[src/rtl/int_controller.sv]
// rtl/int_controller.sv - fixed-priority interrupt controller for a single int_req/int_ack core pair
module int_controller #(
  parameter int NUM_SRC = 4,
  parameter int ID_W    = 3
) (
  input  logic               clk,
  input  logic               reset_n,
  input  logic [NUM_SRC-1:0] irq_in,
  output logic               int_req,
  input  logic               int_ack,
  input  logic               int_done,
  output logic [ID_W-1:0]    int_id,
  output logic               in_service,
  input  logic               cfg_we,
  input  logic [1:0]         cfg_addr,
  input  logic [7:0]         cfg_wdata,
  output logic [7:0]         cfg_rdata
);

  typedef enum logic [1:0] {IDLE, REQ, SERVICE} state_t;

  state_t             state;
  logic [NUM_SRC-1:0] sync1, sync2, hist;
  logic [NUM_SRC-1:0] mask, edge_mode, pending;
  logic [NUM_SRC-1:0] rise, eligible, wr_clr, ack_clr;
  logic [ID_W-1:0]    winner;
  logic               take_ack;
  logic [7:0]         rd_mux;
  logic               unused_wdata;

  assign unused_wdata = ^cfg_wdata;

  always_ff @(posedge clk or negedge reset_n) begin
    if (!reset_n) begin
      sync1 <= '0;
      sync2 <= '0;
      hist  <= '0;
    end else begin
      sync1 <= irq_in;
      sync2 <= sync1;
      hist  <= sync2;
    end
  end

  assign rise     = sync2 & ~hist;
  assign eligible = pending & mask;
  assign take_ack = (state == REQ) && int_ack;
  assign wr_clr   = (cfg_we && cfg_addr == 2'd2) ? cfg_wdata[NUM_SRC-1:0] : '0;

  // Lowest set index wins; scanning downward leaves the smallest index last.
  always_comb begin
    winner = '0;
    for (int i = NUM_SRC - 1; i >= 0; i--) begin
      if (eligible[i]) winner = ID_W'(i);
    end
  end

  always_comb begin
    ack_clr = '0;
    for (int i = 0; i < NUM_SRC; i++) begin
      if (take_ack && eligible[i] && winner == ID_W'(i)) ack_clr[i] = 1'b1;
    end
  end

  // A new rising edge beats any clear in the same cycle; level bits just track the line.
  always_ff @(posedge clk or negedge reset_n) begin
    if (!reset_n) begin
      pending <= '0;
    end else begin
      pending <= (edge_mode & (rise | (pending & ~(wr_clr | ack_clr))))
               | (~edge_mode & sync2);
    end
  end

  always_ff @(posedge clk or negedge reset_n) begin
    if (!reset_n) begin
      mask      <= '0;
      edge_mode <= '1;
    end else if (cfg_we) begin
      case (cfg_addr)
        2'd0:    mask      <= cfg_wdata[NUM_SRC-1:0];
        2'd1:    edge_mode <= cfg_wdata[NUM_SRC-1:0];
        default: ;
      endcase
    end
  end

  always_ff @(posedge clk or negedge reset_n) begin
    if (!reset_n) begin
      state      <= IDLE;
      int_req    <= 1'b0;
      in_service <= 1'b0;
      int_id     <= '0;
    end else begin
      case (state)
        IDLE: begin
          if (|eligible) begin
            state   <= REQ;
            int_req <= 1'b1;
            int_id  <= winner;
          end
        end
        REQ: begin
          if (int_ack) begin
            state      <= SERVICE;
            int_req    <= 1'b0;
            in_service <= 1'b1;
            int_id     <= winner;
          end else if (~|eligible) begin
            state   <= IDLE;
            int_req <= 1'b0;
          end else begin
            int_id <= winner;
          end
        end
        SERVICE: begin
          if (int_done) begin
            state      <= IDLE;
            in_service <= 1'b0;
          end
        end
        default: begin
          state      <= IDLE;
          int_req    <= 1'b0;
          in_service <= 1'b0;
        end
      endcase
    end
  end

  always_comb begin
    rd_mux = '0;
    case (cfg_addr)
      2'd0: rd_mux[NUM_SRC-1:0] = mask;
      2'd1: rd_mux[NUM_SRC-1:0] = edge_mode;
      2'd2: rd_mux[NUM_SRC-1:0] = pending;
      default: begin
        rd_mux[ID_W-1:0] = int_id;
        rd_mux[6]        = int_req;
        rd_mux[7]        = in_service;
      end
    endcase
  end

  always_ff @(posedge clk or negedge reset_n) begin
    if (!reset_n) cfg_rdata <= '0;
    else          cfg_rdata <= rd_mux;
  end

endmodule

[config.mk]
export PLATFORM = asap7
export DESIGN_NAME = int_controller
export DESIGN_NICKNAME = d
export VERILOG_FILES = /design/src/rtl/int_controller.sv
export SDC_FILE = /design/constraint.sdc
export NUM_CORES = 1
export LEC_CHECK = 0
export BUFFER_PORTS_ARGS = -buffer_cell BUFx2_ASAP7_75t_R
export CAP_MARGIN = 20
export CORE_MARGIN = 1.2
export CORE_UTILIZATION = 50
export CORNER = WC
export DETAILED_ROUTE_END_ITERATION = 7
export PLACE_DENSITY = 0.74
export SYNTH_ARGS = -nofsm -noshare
export SYNTH_HDL_FRONTEND = slang
export SYNTH_SLANG_ARGS = --single-unit
[constraint.sdc]
# times in ps, capacitances in fF
create_clock -name clk -period 380 [get_ports clk]
set_input_delay 57 -clock clk [delete_from_list [all_inputs] [get_ports clk]]
set_output_delay 57 -clock clk [all_outputs]
set_load 1 [all_outputs]
[asap7_excerpts/config.mk]
# Some lines of asap7/config.mk
# The design's config.mk overrides what is set with ?=.
export DONT_USE_CELLS          = *x1p*_ASAP7* *xp*_ASAP7*
export DONT_USE_CELLS          += SDF* ICG*
export PLACE_DENSITY ?= 0.60
export MIN_ROUTING_LAYER       ?= M2
export MIN_CLK_ROUTING_LAYER   ?= M4
export MAX_ROUTING_LAYER       ?= M7
[asap7_excerpts/tech.lef]
# Some lines of asap7/lef/asap7_tech_1x_201209.lef
LAYER M1
  TYPE ROUTING ;
  DIRECTION VERTICAL ;
  PITCH 0.036 ;
  WIDTH 0.018 ;
END M1
LAYER M2
  TYPE ROUTING ;
  DIRECTION HORIZONTAL ;
  WIDTH 0.018 ;
  PITCH 0.045 0.036 ;
END M2
LAYER M3
  TYPE ROUTING ;
  DIRECTION VERTICAL ;
  PITCH 0.036 ;
  WIDTH 0.018 ;
END M3
LAYER M4
  TYPE ROUTING ;
  DIRECTION HORIZONTAL ;
  PITCH 0.048 ;
  WIDTH 0.024 ;
END M4
LAYER M5
  TYPE ROUTING ;
  DIRECTION VERTICAL ;
  PITCH 0.048 ;
  WIDTH 0.024 ;
END M5
LAYER M6
  TYPE ROUTING ;
  DIRECTION HORIZONTAL ;
  PITCH 0.064 ;
  WIDTH 0.032 ;
END M6
LAYER M7
  TYPE ROUTING ;
  DIRECTION VERTICAL ;
  PITCH 0.064 ;
  WIDTH 0.032 ;
  TYPE ROUTING ;
  DIRECTION VERTICAL ;
END M7
# Some lines of asap7/lef/asap7sc7p5t_28_R_1x_220121a.lef
SITE asap7sc7p5t
  CLASS CORE ;
  SIZE 0.054 BY 0.270 ;
END asap7sc7p5t
[asap7_excerpts/setRC.tcl]
# Some lines of asap7/setRC.tcl
# Resistance in kohm and capacitance in fF, per um of wire. Final timing uses extracted values instead.
set_layer_rc -layer M2 -resistance 4.62311E-02 -capacitance 1.84542E-01
set_layer_rc -layer M3 -resistance 3.63251E-02 -capacitance 1.53955E-01
set_layer_rc -layer M4 -resistance 2.03083E-02 -capacitance 1.89434E-01
set_layer_rc -layer M5 -resistance 1.93005E-02 -capacitance 1.71593E-01
set_layer_rc -layer M6 -resistance 1.18619E-02 -capacitance 1.76146E-01
set_layer_rc -layer M7 -resistance 1.25311E-02 -capacitance 1.47030E-01
set_wire_rc -signal -resistance 3.23151E-02 -capacitance 1.73323E-01
set_wire_rc -clock -resistance 5.13971E-02 -capacitance 1.44549E-01
[asap7_excerpts/cells.lib]
/* Parts of the Liberty data used for synthesis and timing (excerpt, values as in the source). It
   holds, for a selection of cell families, the type with the most total area after synthesis of run
   1. Some cells of the worst setup path after layout of run 1 are included. Delay tables are given
   for some arcs of that path. The other tables are samples, cut to their first index points. All
   files have the units and conditions of the first. Everything else is left out. */
/* asap7/lib/NLDM/asap7sc7p5t_AO_RVT_SS_nldm_211120.lib.gz */
library (asap7sc7p5t_AO_RVT_SS_nldm_211120) {
  delay_model : table_lookup;
  capacitive_load_unit (1,ff);
  leakage_power_unit : "1pW";
  time_unit : "1ps";
  voltage_unit : "1V";
  nom_temperature : 100;
  nom_voltage : 0.63;
  operating_conditions (PVT_0P63V_100C) {
    process : 1;
    temperature : 100;
    voltage : 0.63;
  }
  cell (AO21x1_ASAP7_75t_R) {
    area : 0.08748;
    leakage_power () {
      value : 1595.57;
    }
    pin (Y) {
      direction : output;
      function : "(A1 * A2) + (B)";
    }
    pin (A1) {
      direction : input;
      capacitance : 0.514506;
    }
    pin (A2) {
      direction : input;
      capacitance : 0.528252;
    }
    pin (B) {
      direction : input;
      capacitance : 0.529141;
    }
  }
}
/* asap7/lib/NLDM/asap7sc7p5t_INVBUF_RVT_SS_nldm_220122.lib.gz */
library (asap7sc7p5t_INVBUF_RVT_SS_nldm_211120) {
  cell (INVx1_ASAP7_75t_R) {
    area : 0.04374;
    leakage_power () {
      value : 707.158;
    }
    pin (Y) {
      direction : output;
      function : "!A";
    }
    pin (A) {
      direction : input;
      capacitance : 0.578766;
    }
  }
}
/* asap7/lib/NLDM/asap7sc7p5t_SEQ_RVT_SS_nldm_220123.lib */
library (asap7sc7p5t_SEQ_RVT_SS_nldm_220123) {
  power_lut_template (passive_power_template_7x1) {
    variable_1 : input_transition_time;
  }
  cell (DFFASRHQNx1_ASAP7_75t_R) {
    area : 0.37908;
    leakage_power () {
      value : 4004.39;
    }
    pin (QN) {
      direction : output;
      function : "IQN";
    }
    pin (CLK) {
      direction : input;
      capacitance : 0.433982;
      internal_power () {
        when : "(!D * !RESETN * !SETN * !QN)";
        rise_power (passive_power_template_7x1) {
          index_1 ("5, 10");
          values ( \
            "0.212268, 0.210696" \
          );
        }
      }
    }
    pin (D) {
      direction : input;
      capacitance : 0.527811;
    }
    pin (RESETN) {
      direction : input;
      capacitance : 0.704025;
    }
    pin (SETN) {
      direction : input;
      capacitance : 1.02641;
    }
    ff (IQN,IQNN) {
      clear : "!SETN";
      clocked_on : "CLK";
      next_state : "!D";
      preset : "!RESETN";
    }
  }
}
/* asap7/lib/NLDM/asap7sc7p5t_SIMPLE_RVT_SS_nldm_211120.lib.gz */
library (asap7sc7p5t_SIMPLE_RVT_SS_nldm_211120) {
  lu_table_template (delay_template_7x7_x1) {
    variable_1 : input_net_transition;
    variable_2 : total_output_net_capacitance;
  }
  cell (AND5x1_ASAP7_75t_R) {
    area : 0.11664;
    pin (Y) {
      direction : output;
      function : "(A * B * C * D * E)";
      timing () {
        related_pin : "E";
        timing_sense : positive_unate;
        timing_type : combinational;
        cell_fall (delay_template_7x7_x1) {
          index_1 ("5, 10, 20, 40, 80, 160, 320");
          index_2 ("5.76, 11.52, 23.04, 46.08, 92.16, 184.32, 368.64");
          values ( \
            "59.0648, 87.3667, 143.361, 254.913, 477.758, 923.117, 1813.26", \
            "60.9127, 89.2043, 145.199, 256.753, 479.598, 924.957, 1815.09", \
            "64.2573, 92.5455, 148.555, 260.11, 482.956, 928.192, 1818.46", \
            "71.6681, 99.9567, 155.967, 267.554, 490.373, 935.61, 1825.87", \
            "84.4252, 112.845, 168.8, 280.406, 503.154, 948.455, 1838.71", \
            "103.256, 131.67, 187.692, 299.194, 521.976, 967.278, 1857.54", \
            "128.181, 156.694, 212.727, 324.497, 547.275, 992.502, 1882.74" \
          );
        }
      }
    }
    pin (A) {
      direction : input;
      capacitance : 0.481024;
    }
    pin (B) {
      direction : input;
      capacitance : 0.433086;
    }
    pin (C) {
      direction : input;
      capacitance : 0.431762;
    }
    pin (D) {
      direction : input;
      capacitance : 0.431474;
    }
    pin (E) {
      direction : input;
      capacitance : 0.469494;
    }
  }
  cell (NAND2x1_ASAP7_75t_R) {
    area : 0.08748;
    leakage_power () {
      value : 1019.9;
    }
    pin (Y) {
      direction : output;
      function : "(!A) + (!B)";
      timing () {
        related_pin : "A";
        timing_sense : negative_unate;
        timing_type : combinational;
        cell_rise (delay_template_7x7_x1) {
          index_1 ("5, 10, 20, 40, 80, 160, 320");
          index_2 ("0.72, 1.44, 2.88, 5.76, 11.52, 23.04, 46.08");
          values ( \
            "15.0962, 19.883, 29.2549, 47.7918, 84.6969, 158.391, 305.688", \
            "16.7544, 21.5823, 30.9931, 49.4975, 86.3887, 160.096, 307.408", \
            "20.3222, 25.1208, 34.5319, 53.1347, 90.0094, 163.691, 310.89", \
            "27.0473, 32.5429, 42.1174, 60.3528, 97.3364, 171.251, 318.23", \
            "36.5192, 44.0199, 56.3233, 75.6876, 112.783, 186.234, 333.076", \
            "49.6106, 59.9014, 76.6312, 102.907, 143.096, 216.843, 363.528", \
            "67.8863, 81.7722, 104.887, 140.586, 195.538, 278.349, 425.004" \
          );
        }
      }
    }
    pin (A) {
      direction : input;
      capacitance : 0.924899;
    }
    pin (B) {
      direction : input;
      capacitance : 0.924444;
    }
  }
  cell (NOR2x1_ASAP7_75t_R) {
    area : 0.08748;
    leakage_power () {
      value : 1352.53;
    }
    pin (Y) {
      direction : output;
      function : "(!A * !B)";
    }
    pin (A) {
      direction : input;
      capacitance : 0.940205;
    }
    pin (B) {
      direction : input;
      capacitance : 0.955654;
    }
  }
  cell (OR2x2_ASAP7_75t_R) {
    area : 0.08748;
    pin (Y) {
      direction : output;
      function : "(A) + (B)";
      timing () {
        related_pin : "B";
        timing_sense : positive_unate;
        timing_type : combinational;
        cell_fall (delay_template_7x7_x1) {
          index_1 ("5, 10, 20, 40, 80, 160, 320");
          index_2 ("1.44, 2.88, 5.76, 11.52, 23.04, 46.08, 92.16");
          values ( \
            "34.7275, 39.9326, 48.5445, 63.5951, 92.0088, 148.013, 259.644", \
            "35.9717, 41.1937, 49.8034, 64.8681, 93.2879, 149.302, 260.933", \
            "38.7949, 44.0292, 52.6406, 67.7275, 96.1593, 152.161, 263.814", \
            "45.0362, 50.2291, 58.7949, 73.7992, 102.232, 158.231, 269.898", \
            "54.9314, 60.3567, 69.2034, 84.3822, 112.741, 168.696, 280.325", \
            "68.0099, 73.7412, 82.8681, 98.4139, 127.151, 182.829, 294.345", \
            "84.452, 90.7767, 100.509, 116.217, 145.016, 201.208, 313.146" \
          );
        }
      }
    }
    pin (A) {
      direction : input;
      capacitance : 0.473034;
    }
    pin (B) {
      direction : input;
      capacitance : 0.486821;
    }
  }
}
The excerpt's cells in the synthesized netlist of run 1
instances and area
  cell type         number  area of all instances (um2)
  DFFASRHQNx1       37      14.026
  AO21x1            19      1.662
  INVx1             32      1.400
  NOR2x1            9       0.787
  NAND2x1           6       0.525
  OR2x2             2       0.175
  AND5x1            1       0.117
  other types (18)  52      5.278
  all cells         158     23.970

Slew, load and delay along the final worst setup path of run 1
Extracted parasitics: loads include the wires, and delays are computed at the effective capacitance, not at the whole load.

start of the path
  path type = flip-flop to flip-flop
  clock arrival at the launching flip-flop = 80.0 ps

arc by arc
  cell type    pins       edge in and out  wire delay to the input (ps)  input slew (ps)  load capacitance (fF)  arc delay (ps)  arrival at the output (ps)
  DFFASRHQNx1  CLK -> QN  rise -> fall     0.0                           54.8             3.85                   127.1           207.0
  OR2x2        B -> Y     fall -> fall     0.7                           71.7             0.96                   51.1            258.8
  AND5x1       E -> Y     fall -> fall     0.1                           16.8             0.91                   39.3            298.2
  OR4x1        D -> Y     fall -> fall     0.1                           16.4             0.97                   61.2            359.5
  NAND2x1      A -> Y     fall -> rise     0.1                           25.8             0.65                   21.8            381.4

at the end point
  arrival = 381.5 ps
  data required time = 433.9 ps
  slack = 52.4 ps

==> qor.csv, run 1 <==
metric,value,unit
post_drt_via_cell_ratio,5.82,
holdPathStages,2,
cellPowerDensity,7640,nW/um^2
combPwrFrac,0.298,
yosysWarnings,1,
hold_violations,0,
tightest_slew,184,ps
cp_max_fo,4,
fp.dieArea,86.9,sq um
cts-root-buf,BUFx2,
worstHoldPathType,primary input to register,
end_kind,register,
first_pass_iters,2,
skew,9.98,ps
r2r_start,pending[0],
setup_viol,0,
synth_seq_cells,37,
status,finished clean,
seq_area_frac_synth,0.585,
cts_buffers,5,
crit_end,pending[1],
area_growth,24.9,%
drive_above_1_share,0.261,
pwr-share-seq,0.480,
synth_area_per_cell,0.152,sq um
finalCritPeriodShare,0.862,
synth_ff_type,DFFASRHQNx1,
synth_most_common_cell,DFFASRHQNx1,
final.setup.tns,0,ps
core,46.3,sq um
cts_num_sinks,37,
maxCapViolCount,0,
ant_nets,0,
min_period,328,ps
worstReg2RegEnd,pending[1],
via_count,1654,
synth_top_cell_area_share,0.585,
portBuffers,25,
synth_top_area_cell,DFFASRHQNx1,
gp_congestion,0.492,
drtIter0Drc,47,
ir_drop,1.65,mV
slew_viol_final,0,
synth_cell_types,25,
cp-startpoint,pending[0],
avgRoutedWirePerCell,1.41,microns
required,434,ps
crit_type,register to register,
htreeDepth,2,
power.internal,0.000151,W
synthArstFlopShare,1.00,
p_leak,235,nW
die_width,9.32,microns
dp_hpwl,304,microns
io_pins,32,
clk_latency,81,ps
grt_max_degree,27,
netlist_instances,158,
ff2ff_path_depth,4,
holdCritStartpoint,cfg_wdata[2],
p_clk_frac,0.222,
rsz0062_at_grt,false,
sw_frac_of_total,0.338,
finalWirelength,400,microns
hold_slack,4.72,ps
power.switching,0.0000774,W
yosys-top-cells-area,"DFFASRHQNx1, AO21x1, INVx1",
die-height,9.32,microns
relSlewSlack,0.426,
cp_data_arrival_time,381,ps
cts_buffer_depth,2,
grt_pass1_wl,689,microns
n_antenna_cell,0,
std_cell_rows,25,
tritoncts,done,
cp-start-kind,register,
grt_use_total,0.0619,
path_clk_slew,55,ps
r2r_slack,52,ps
grt_overflow,0,
synth_common_cells,"DFFASRHQNx1, INVx1, AO21x1",
nNetsFinal,252,
start_util,0.518,
synth.cell_area,24.0,sq um
drc,0,
grt_pass1_vias,1611,
fmax,3.05,GHz
## worst min path at each step
stage                               to
after global routing      edge_mode[2]
after CTS                 edge_mode[1]
after floorplan           edge_mode[0]
after global placement        sync1[3]
final                     edge_mode[2]
after detailed placement      sync1[0]
## layout make-up
type,instances,area (sq um)
inverters,33,1.47
repair buffers,40,2.92
clock inverters,2,0.146
flip-flops and latches,37,14.0
clock buffers,6,0.569
tie cells,39,1.71
fillers,264,16.3
well taps,50,1.46
multi-input cells,77,7.65
## logic make-up (layout without fill, tap and decap cells)
logic type	count (synthesis)	in the layout	synth area share
AO/OA/AOI/OAI	40	40	0.178
buffers and inverters	42	81	0.0918
flip-flops	37	37	0.585
other	2	39	0.00365
AND/OR/NAND/NOR	37	37	0.142
## flip-flops by register name (all words and copies together), names as in the netlist
register and cells:
cfg_rdata 6, edge_mode 4, hist 4, in_service 1, int_id 3, int_req 1
mask 4, pending 4, state 2, sync1 4, sync2 4
## per-layer routing
metal  wire length, microns  global-route usage
M2                      141               0.127
M3                      204               0.128
M4                       37              0.0252
M5                       16              0.0218
M6                        0                   0
M7                        0                   0
## cells in the final DEF (no fill, tap or decap), types with 2 or more instances in the layout
cell type and count:
AND3x1 4, OR2x2 2, NOR2x1 9, OR4x1 3, INVx3 3, AOI211x1 2, TIEHIx1 37, OA21x2 5
DFFASRHQNx1 37, TIELOx1 2, AO21x1 19, INVx1 32, BUFx2 45, OAI21x1 3, AO32x1 3, AND4x1 5
OA211x2 4, OR3x1 6, NAND2x1 6, OAI22x1 2
## power groups by stage
stage / Sequential, W / Combinational [W] / Clock (W)
2_1_floorplan: 0.000111 / 0.0000537 / 0
3_3_place_gp: 0.000112 / 0.0000655 / 0
3_5_place_dp: 0.000112 / 0.0000669 / 0
4_1_cts: 0.000110 / 0.0000683 / 0.0000517
5_1_grt: 0.000111 / 0.0000730 / 0.0000548
6_report: 0.000110 / 0.0000683 / 0.0000507
## per-stage QoR
stage / std cells / setup WS, ps / area, sq um / total power (W) / utilization
floorplan: 195 / 71.9 / 25.6 / 0.000164 / -
global placement: 264 / 64.5 / 28.4 / 0.000177 / 0.613
detailed placement: 264 / 61.4 / 28.4 / 0.000179 / 0.613
CTS: 282 / 52.5 / 29.8 / 0.000230 / 0.644
global route: 284 / 43.7 / 29.9 / 0.000239 / 0.647
finish: 284 / 52.4 / 29.9 / 0.000229 / 0.647
## worst max-delay path: stages, from the launching register on
cell and delay [ps]:
DFFASRHQNx1 127, OR2x2 51, AND5x1 39, OR4x1 61
NAND2x1 22
## repair_timing
action                    in CTS  in global routing
hold endpoints to repair      17                  2
setup buffers                  0                  0
resized for setup              0                  0
hold buffers                  10                  2
Power figures use the tool's default switching activity.
==> run 2: changes to the inputs <==
- CORE_UTILIZATION: 50 -> 35
- PLACE_DENSITY: 0.74 -> unset
==> qor.csv, run 2 (synthesized netlist as in run 1, its figures left out) <==
metric,value,unit
clk_latency,80,ps
combPwrFrac,0.298,
rsz0062_at_grt,false,
finalCritPeriodShare,0.858,
power.switching,0.0000779,W
final_util,0.455,
r2r_slack,54,ps
cellPowerDensity,7540,nW/um^2
area_growth,26.2,%
portBuffers,25,
post_drt_via_cell_ratio,5.45,
fp.dieArea,114,sq um
dr_wl_m3,187,microns
die-height,10.7,microns
layout_commonest_cell,BUFx2,
ir_drop,1.53,mV
tightest_slew,164,ps
final.setup.tns,0,ps
cp-start-kind,register,
cp-startpoint,pending[0],
grt_pass1_wl,712,microns
fmax,3.07,GHz
skew,7.87,ps
worstHoldPathType,primary input to register,
worstReg2RegEnd,pending[1],
setup_viol,0,
largest_reg_flops,6,
grt_overflow,0,
via_count,1601,
power.internal,0.000150,W
crit_end,pending[1],
drc,0,
m2Wirelength,169,microns
sw_frac_of_total,0.342,
finalWirelength,419,microns
crit_type,register to register,
relSlewSlack,0.488,
cts_buffers,5,
cp_data_arrival_time,379,ps
ff2ff_path_depth,4,
cp_max_fo,4,
gp_congestion,0.542,
ant_nets,0,
slowest_delay,127,ps
end_kind,register,
wl_m4,54,microns
avgRoutedWirePerCell,1.43,microns
crit_chain,OR2x2 -> AND5x1 -> OR4x1 -> NAND2x1,
cts_num_sinks,37,
instances_no_fill,294,
maxCapViolCount,0,
largest_register,cfg_rdata,
first_pass_iters,2,
grt_use_total,0.0490,
pwr-share-seq,0.482,
grt_max_degree,24,
cts-root-buf,BUFx2,
core,66.5,sq um
path_clk_slew,56,ps
slew_viol_final,0,
r2r_start,pending[0],
status,finished clean,
p_leak,235,nW
n_antenna_cell,0,
tritoncts,done,
start_util,0.361,
htreeDepth,2,
io_pins,32,
placed_cells,274,
required,433,ps
cts_buffer_depth,2,
die_width,10.7,microns
grt_pass1_vias,1532,
layout_common_cells,"BUFx2, DFFASRHQNx1, TIEHIx1",
dp_hpwl,322,microns
std_cell_rows,30,
drive_above_1_share,0.261,
hold_violations,0,
ctsResizeCount,0,
min_period,326,ps
nNetsFinal,252,
hold_slack,4.89,ps
p_clk_frac,0.220,
drtIter0Drc,31,
slowest_stage,DFFASRHQNx1,
run 2: cell count changes in the layout (fill, tap and decap cells not counted):
cell / change
BUFx10: -1
BUFx2: -2
BUFx3: +2
BUFx8: +1
INVx3: -1
INVx4: +1
run 2: repair_timing:
item,4_1_cts,5_1_grt
setup endpoints to repair,0,0
setup buffers,0,0
hold endpoints to repair,22,3
hold buffers,9,3
run 2: cell type report:
cell class | count | area [sq um]
Clock inverter | 2 | 0.160
Sequential cell | 37 | 14.0
Timing Repair Buffer | 40 | 2.95
Clock buffer | 6 | 0.539
Tie cell | 39 | 1.71
Fill cell | 374 | 36.2
Multi-Input combinational cell | 77 | 7.65
Inverter | 33 | 1.47
Tap cell | 60 | 1.75
run 2: worst min-delay path by stage:
stage	start	to	cells after the start
6_report	cfg_wdata[3]	edge_mode[3]	2
5_1_grt	cfg_wdata[3]	edge_mode[3]	2
4_1_cts	cfg_wdata[1]	edge_mode[1]	2
3_5_place_dp	irq_in[1]	sync1[1]	1
3_3_place_gp	irq_in[1]	sync1[1]	1
2_1_floorplan	reset_n	edge_mode[0]	0
run 2: critical path, delay by kind of cell, from the launching register on:
family,cells,cell delay (ps)
DFF,1,127
and+or+nand+nor,4,172
run 2: power groups by stage:
stage	Clock [W]	Combinational, W	Sequential [W]
final	0.0000502	0.0000681	0.000110
after global routing	0.0000538	0.0000732	0.000111
after CTS	0.0000508	0.0000684	0.000110
after detailed placement	0	0.0000671	0.000112
after global placement	0	0.0000665	0.000112
after floorplan	0	0.0000537	0.000111
run 2: per-stage QoR:
step                setup slack, ps  cell area (sq um)  power (W)
floorplan                      71.9               25.6   0.000164
global placement               64.7               28.7   0.000179
detailed placement             62.6               28.7   0.000179
CTS                            54.2               30.0   0.000229
global route                   42.8               30.3   0.000238
finish                         53.9               30.3   0.000228
run 2: routing by layer:
metal / up-vias / track usage / share of wire
M6: 0 / 0 / 0
M4: 11 / 0.0269 / 0.13
M3: 77 / 0.0882 / 0.45
M7: - / 0 / 0
M1: 626 / - / -
M5: 0 / 0.0134 / 0.019
M2: 887 / 0.113 / 0.40
==> run 3: changes to the inputs <==
- PLACE_DENSITY: unset -> 0.66
==> qor.csv, run 3 (synthesized netlist as in run 1, its figures left out) <==
metric,value,unit
status,finished clean,
std_cell_rows,30,
grt_pass1_vias,1488,
maxCapViolCount,0,
cp_max_fo,4,
required,433,ps
finalCritPeriodShare,0.859,
fp.dieArea,114,sq um
fillCellCount,352,
io_pins,32,
ir_drop,2.29,mV
largest_register,cfg_rdata,
grt_pass1_wl,677,microns
setup_ws,53.4,ps
grt_use_total,0.0468,
nNetsFinal,252,
cellPowerDensity,7800,nW/um^2
r2r_start,pending[0],
cts_buffers,5,
slew_viol_final,0,
layout_commonest_cell,BUFx2,
portBuffers,25,
min_period,327,ps
slowest_delay,127,ps
seqCellArea,14.0,sq um
fmax,3.06,GHz
cp-startpoint,pending[0],
p_leak,239,nW
crit_end,pending[1],
core,66.5,sq um
postCtsSetupBuffers,0,
start_util,0.361,
finalWirelength,408,microns
crit_chain,OR2x2 -> AND5x1 -> OR4x1 -> NAND2x1,
post_drt_via_cell_ratio,5.50,
dp_slack,62.1,ps
drtIter0Drc,85,
dp_hpwl,312,microns
holdPathStages,3,
drive_above_1_share,0.261,
end_kind,register,
drc,0,
cts-root-buf,BUFx2,
setup_viol,0,
die_width,10.7,microns
rsz0062_at_grt,false,
ctsResizeCount,0,
ctsHoldBuffers,9,
final.setup.tns,0,ps
layout_common_cells,"BUFx2, DFFASRHQNx1, TIEHIx1",
tritoncts,done,
gp_congestion,0.536,
relSlewSlack,0.409,
htreeDepth,2,
worstReg2RegEnd,pending[1],
area_growth,26.8,%
skew,9.56,ps
slowest_stage,DFFASRHQNx1,
multi_input_area,7.65,sq um
ant_nets,0,
hold_violations,0,
grt_overflow,0,
path_clk_slew,55,ps
n_antenna_cell,0,
tightest_slew,189,ps
largest_reg_flops,6,
worstHoldPathType,primary input to register,
cts_num_sinks,37,
ff2ff_path_depth,4,
avgRoutedWirePerCell,1.39,microns
r2r_slack,53,ps
instances_no_fill,294,
cp-start-kind,register,
cp_data_arrival_time,380,ps
via_count,1617,
crit_type,register to register,
clk_latency,80,ps
grt_max_degree,27,
first_pass_iters,4,
power,0.000237,W
die-height,10.7,microns
placed_cells,274,
cts_buffer_depth,2,
run 3: cell count changes in the layout (fill, tap and decap cells not counted), sizes merged:
cell  change
BUF       +1
INV       -1
run 3: per-stage QoR:
stage | utilization | hold WS (ps) | cell area (sq um)
6_report | 0.457 | 4.40 | 30.4
5_1_grt | 0.457 | 1.59 | 30.4
4_1_cts | 0.454 | 1.47 | 30.2
3_5_place_dp | 0.431 | 63.9 | 28.7
3_3_place_gp | 0.431 | 63.7 | 28.7
2_1_floorplan | - | 14.2 | 25.6
run 3: critical path: cells and delay by family, from the launching register on:
family           cells  cell delay (ps)
DFF                  1              127
and+or+nand+nor      4              174
run 3: where the power goes:
group          internal (W)  switching [W]   total, W
Combinational     0.0000339      0.0000337  0.0000677
Clock             0.0000289      0.0000308  0.0000597
Sequential        0.0000965      0.0000132   0.000110
Total              0.000159      0.0000776   0.000237
run 3: how the worst min path moves through the flow:
stage / start / end / slack (ps)
floorplan: reset_n / edge_mode[0] / 14
global placement: irq_in[3] / sync1[3] / 64
detailed placement: irq_in[0] / sync1[0] / 64
CTS: cfg_wdata[2] / edge_mode[2] / 1
global route: int_done / state[1] / 2
finish: int_done / state[1] / 4
run 3: final cells by class:
class                      count  area share
timing repair buffer          40      0.0964
inverter                      33      0.0484
clock buffer                   7      0.0254
tie                           39      0.0561
multi-input combinational     77       0.252
tap                           60      0.0576
sequential                    37       0.461
clock inverter                 1     0.00288
run 3: layer usage:
layer / track usage / wire length [microns] / up-vias
M6: 0 / 0 / 0
M4: 0.0287 / 56 / 14
M3: 0.0890 / 190 / 83
M2: 0.0994 / 153 / 894
M7: 0 / 0 / -
M1: - / - / 626
M5: 0.0127 / 8 / 0
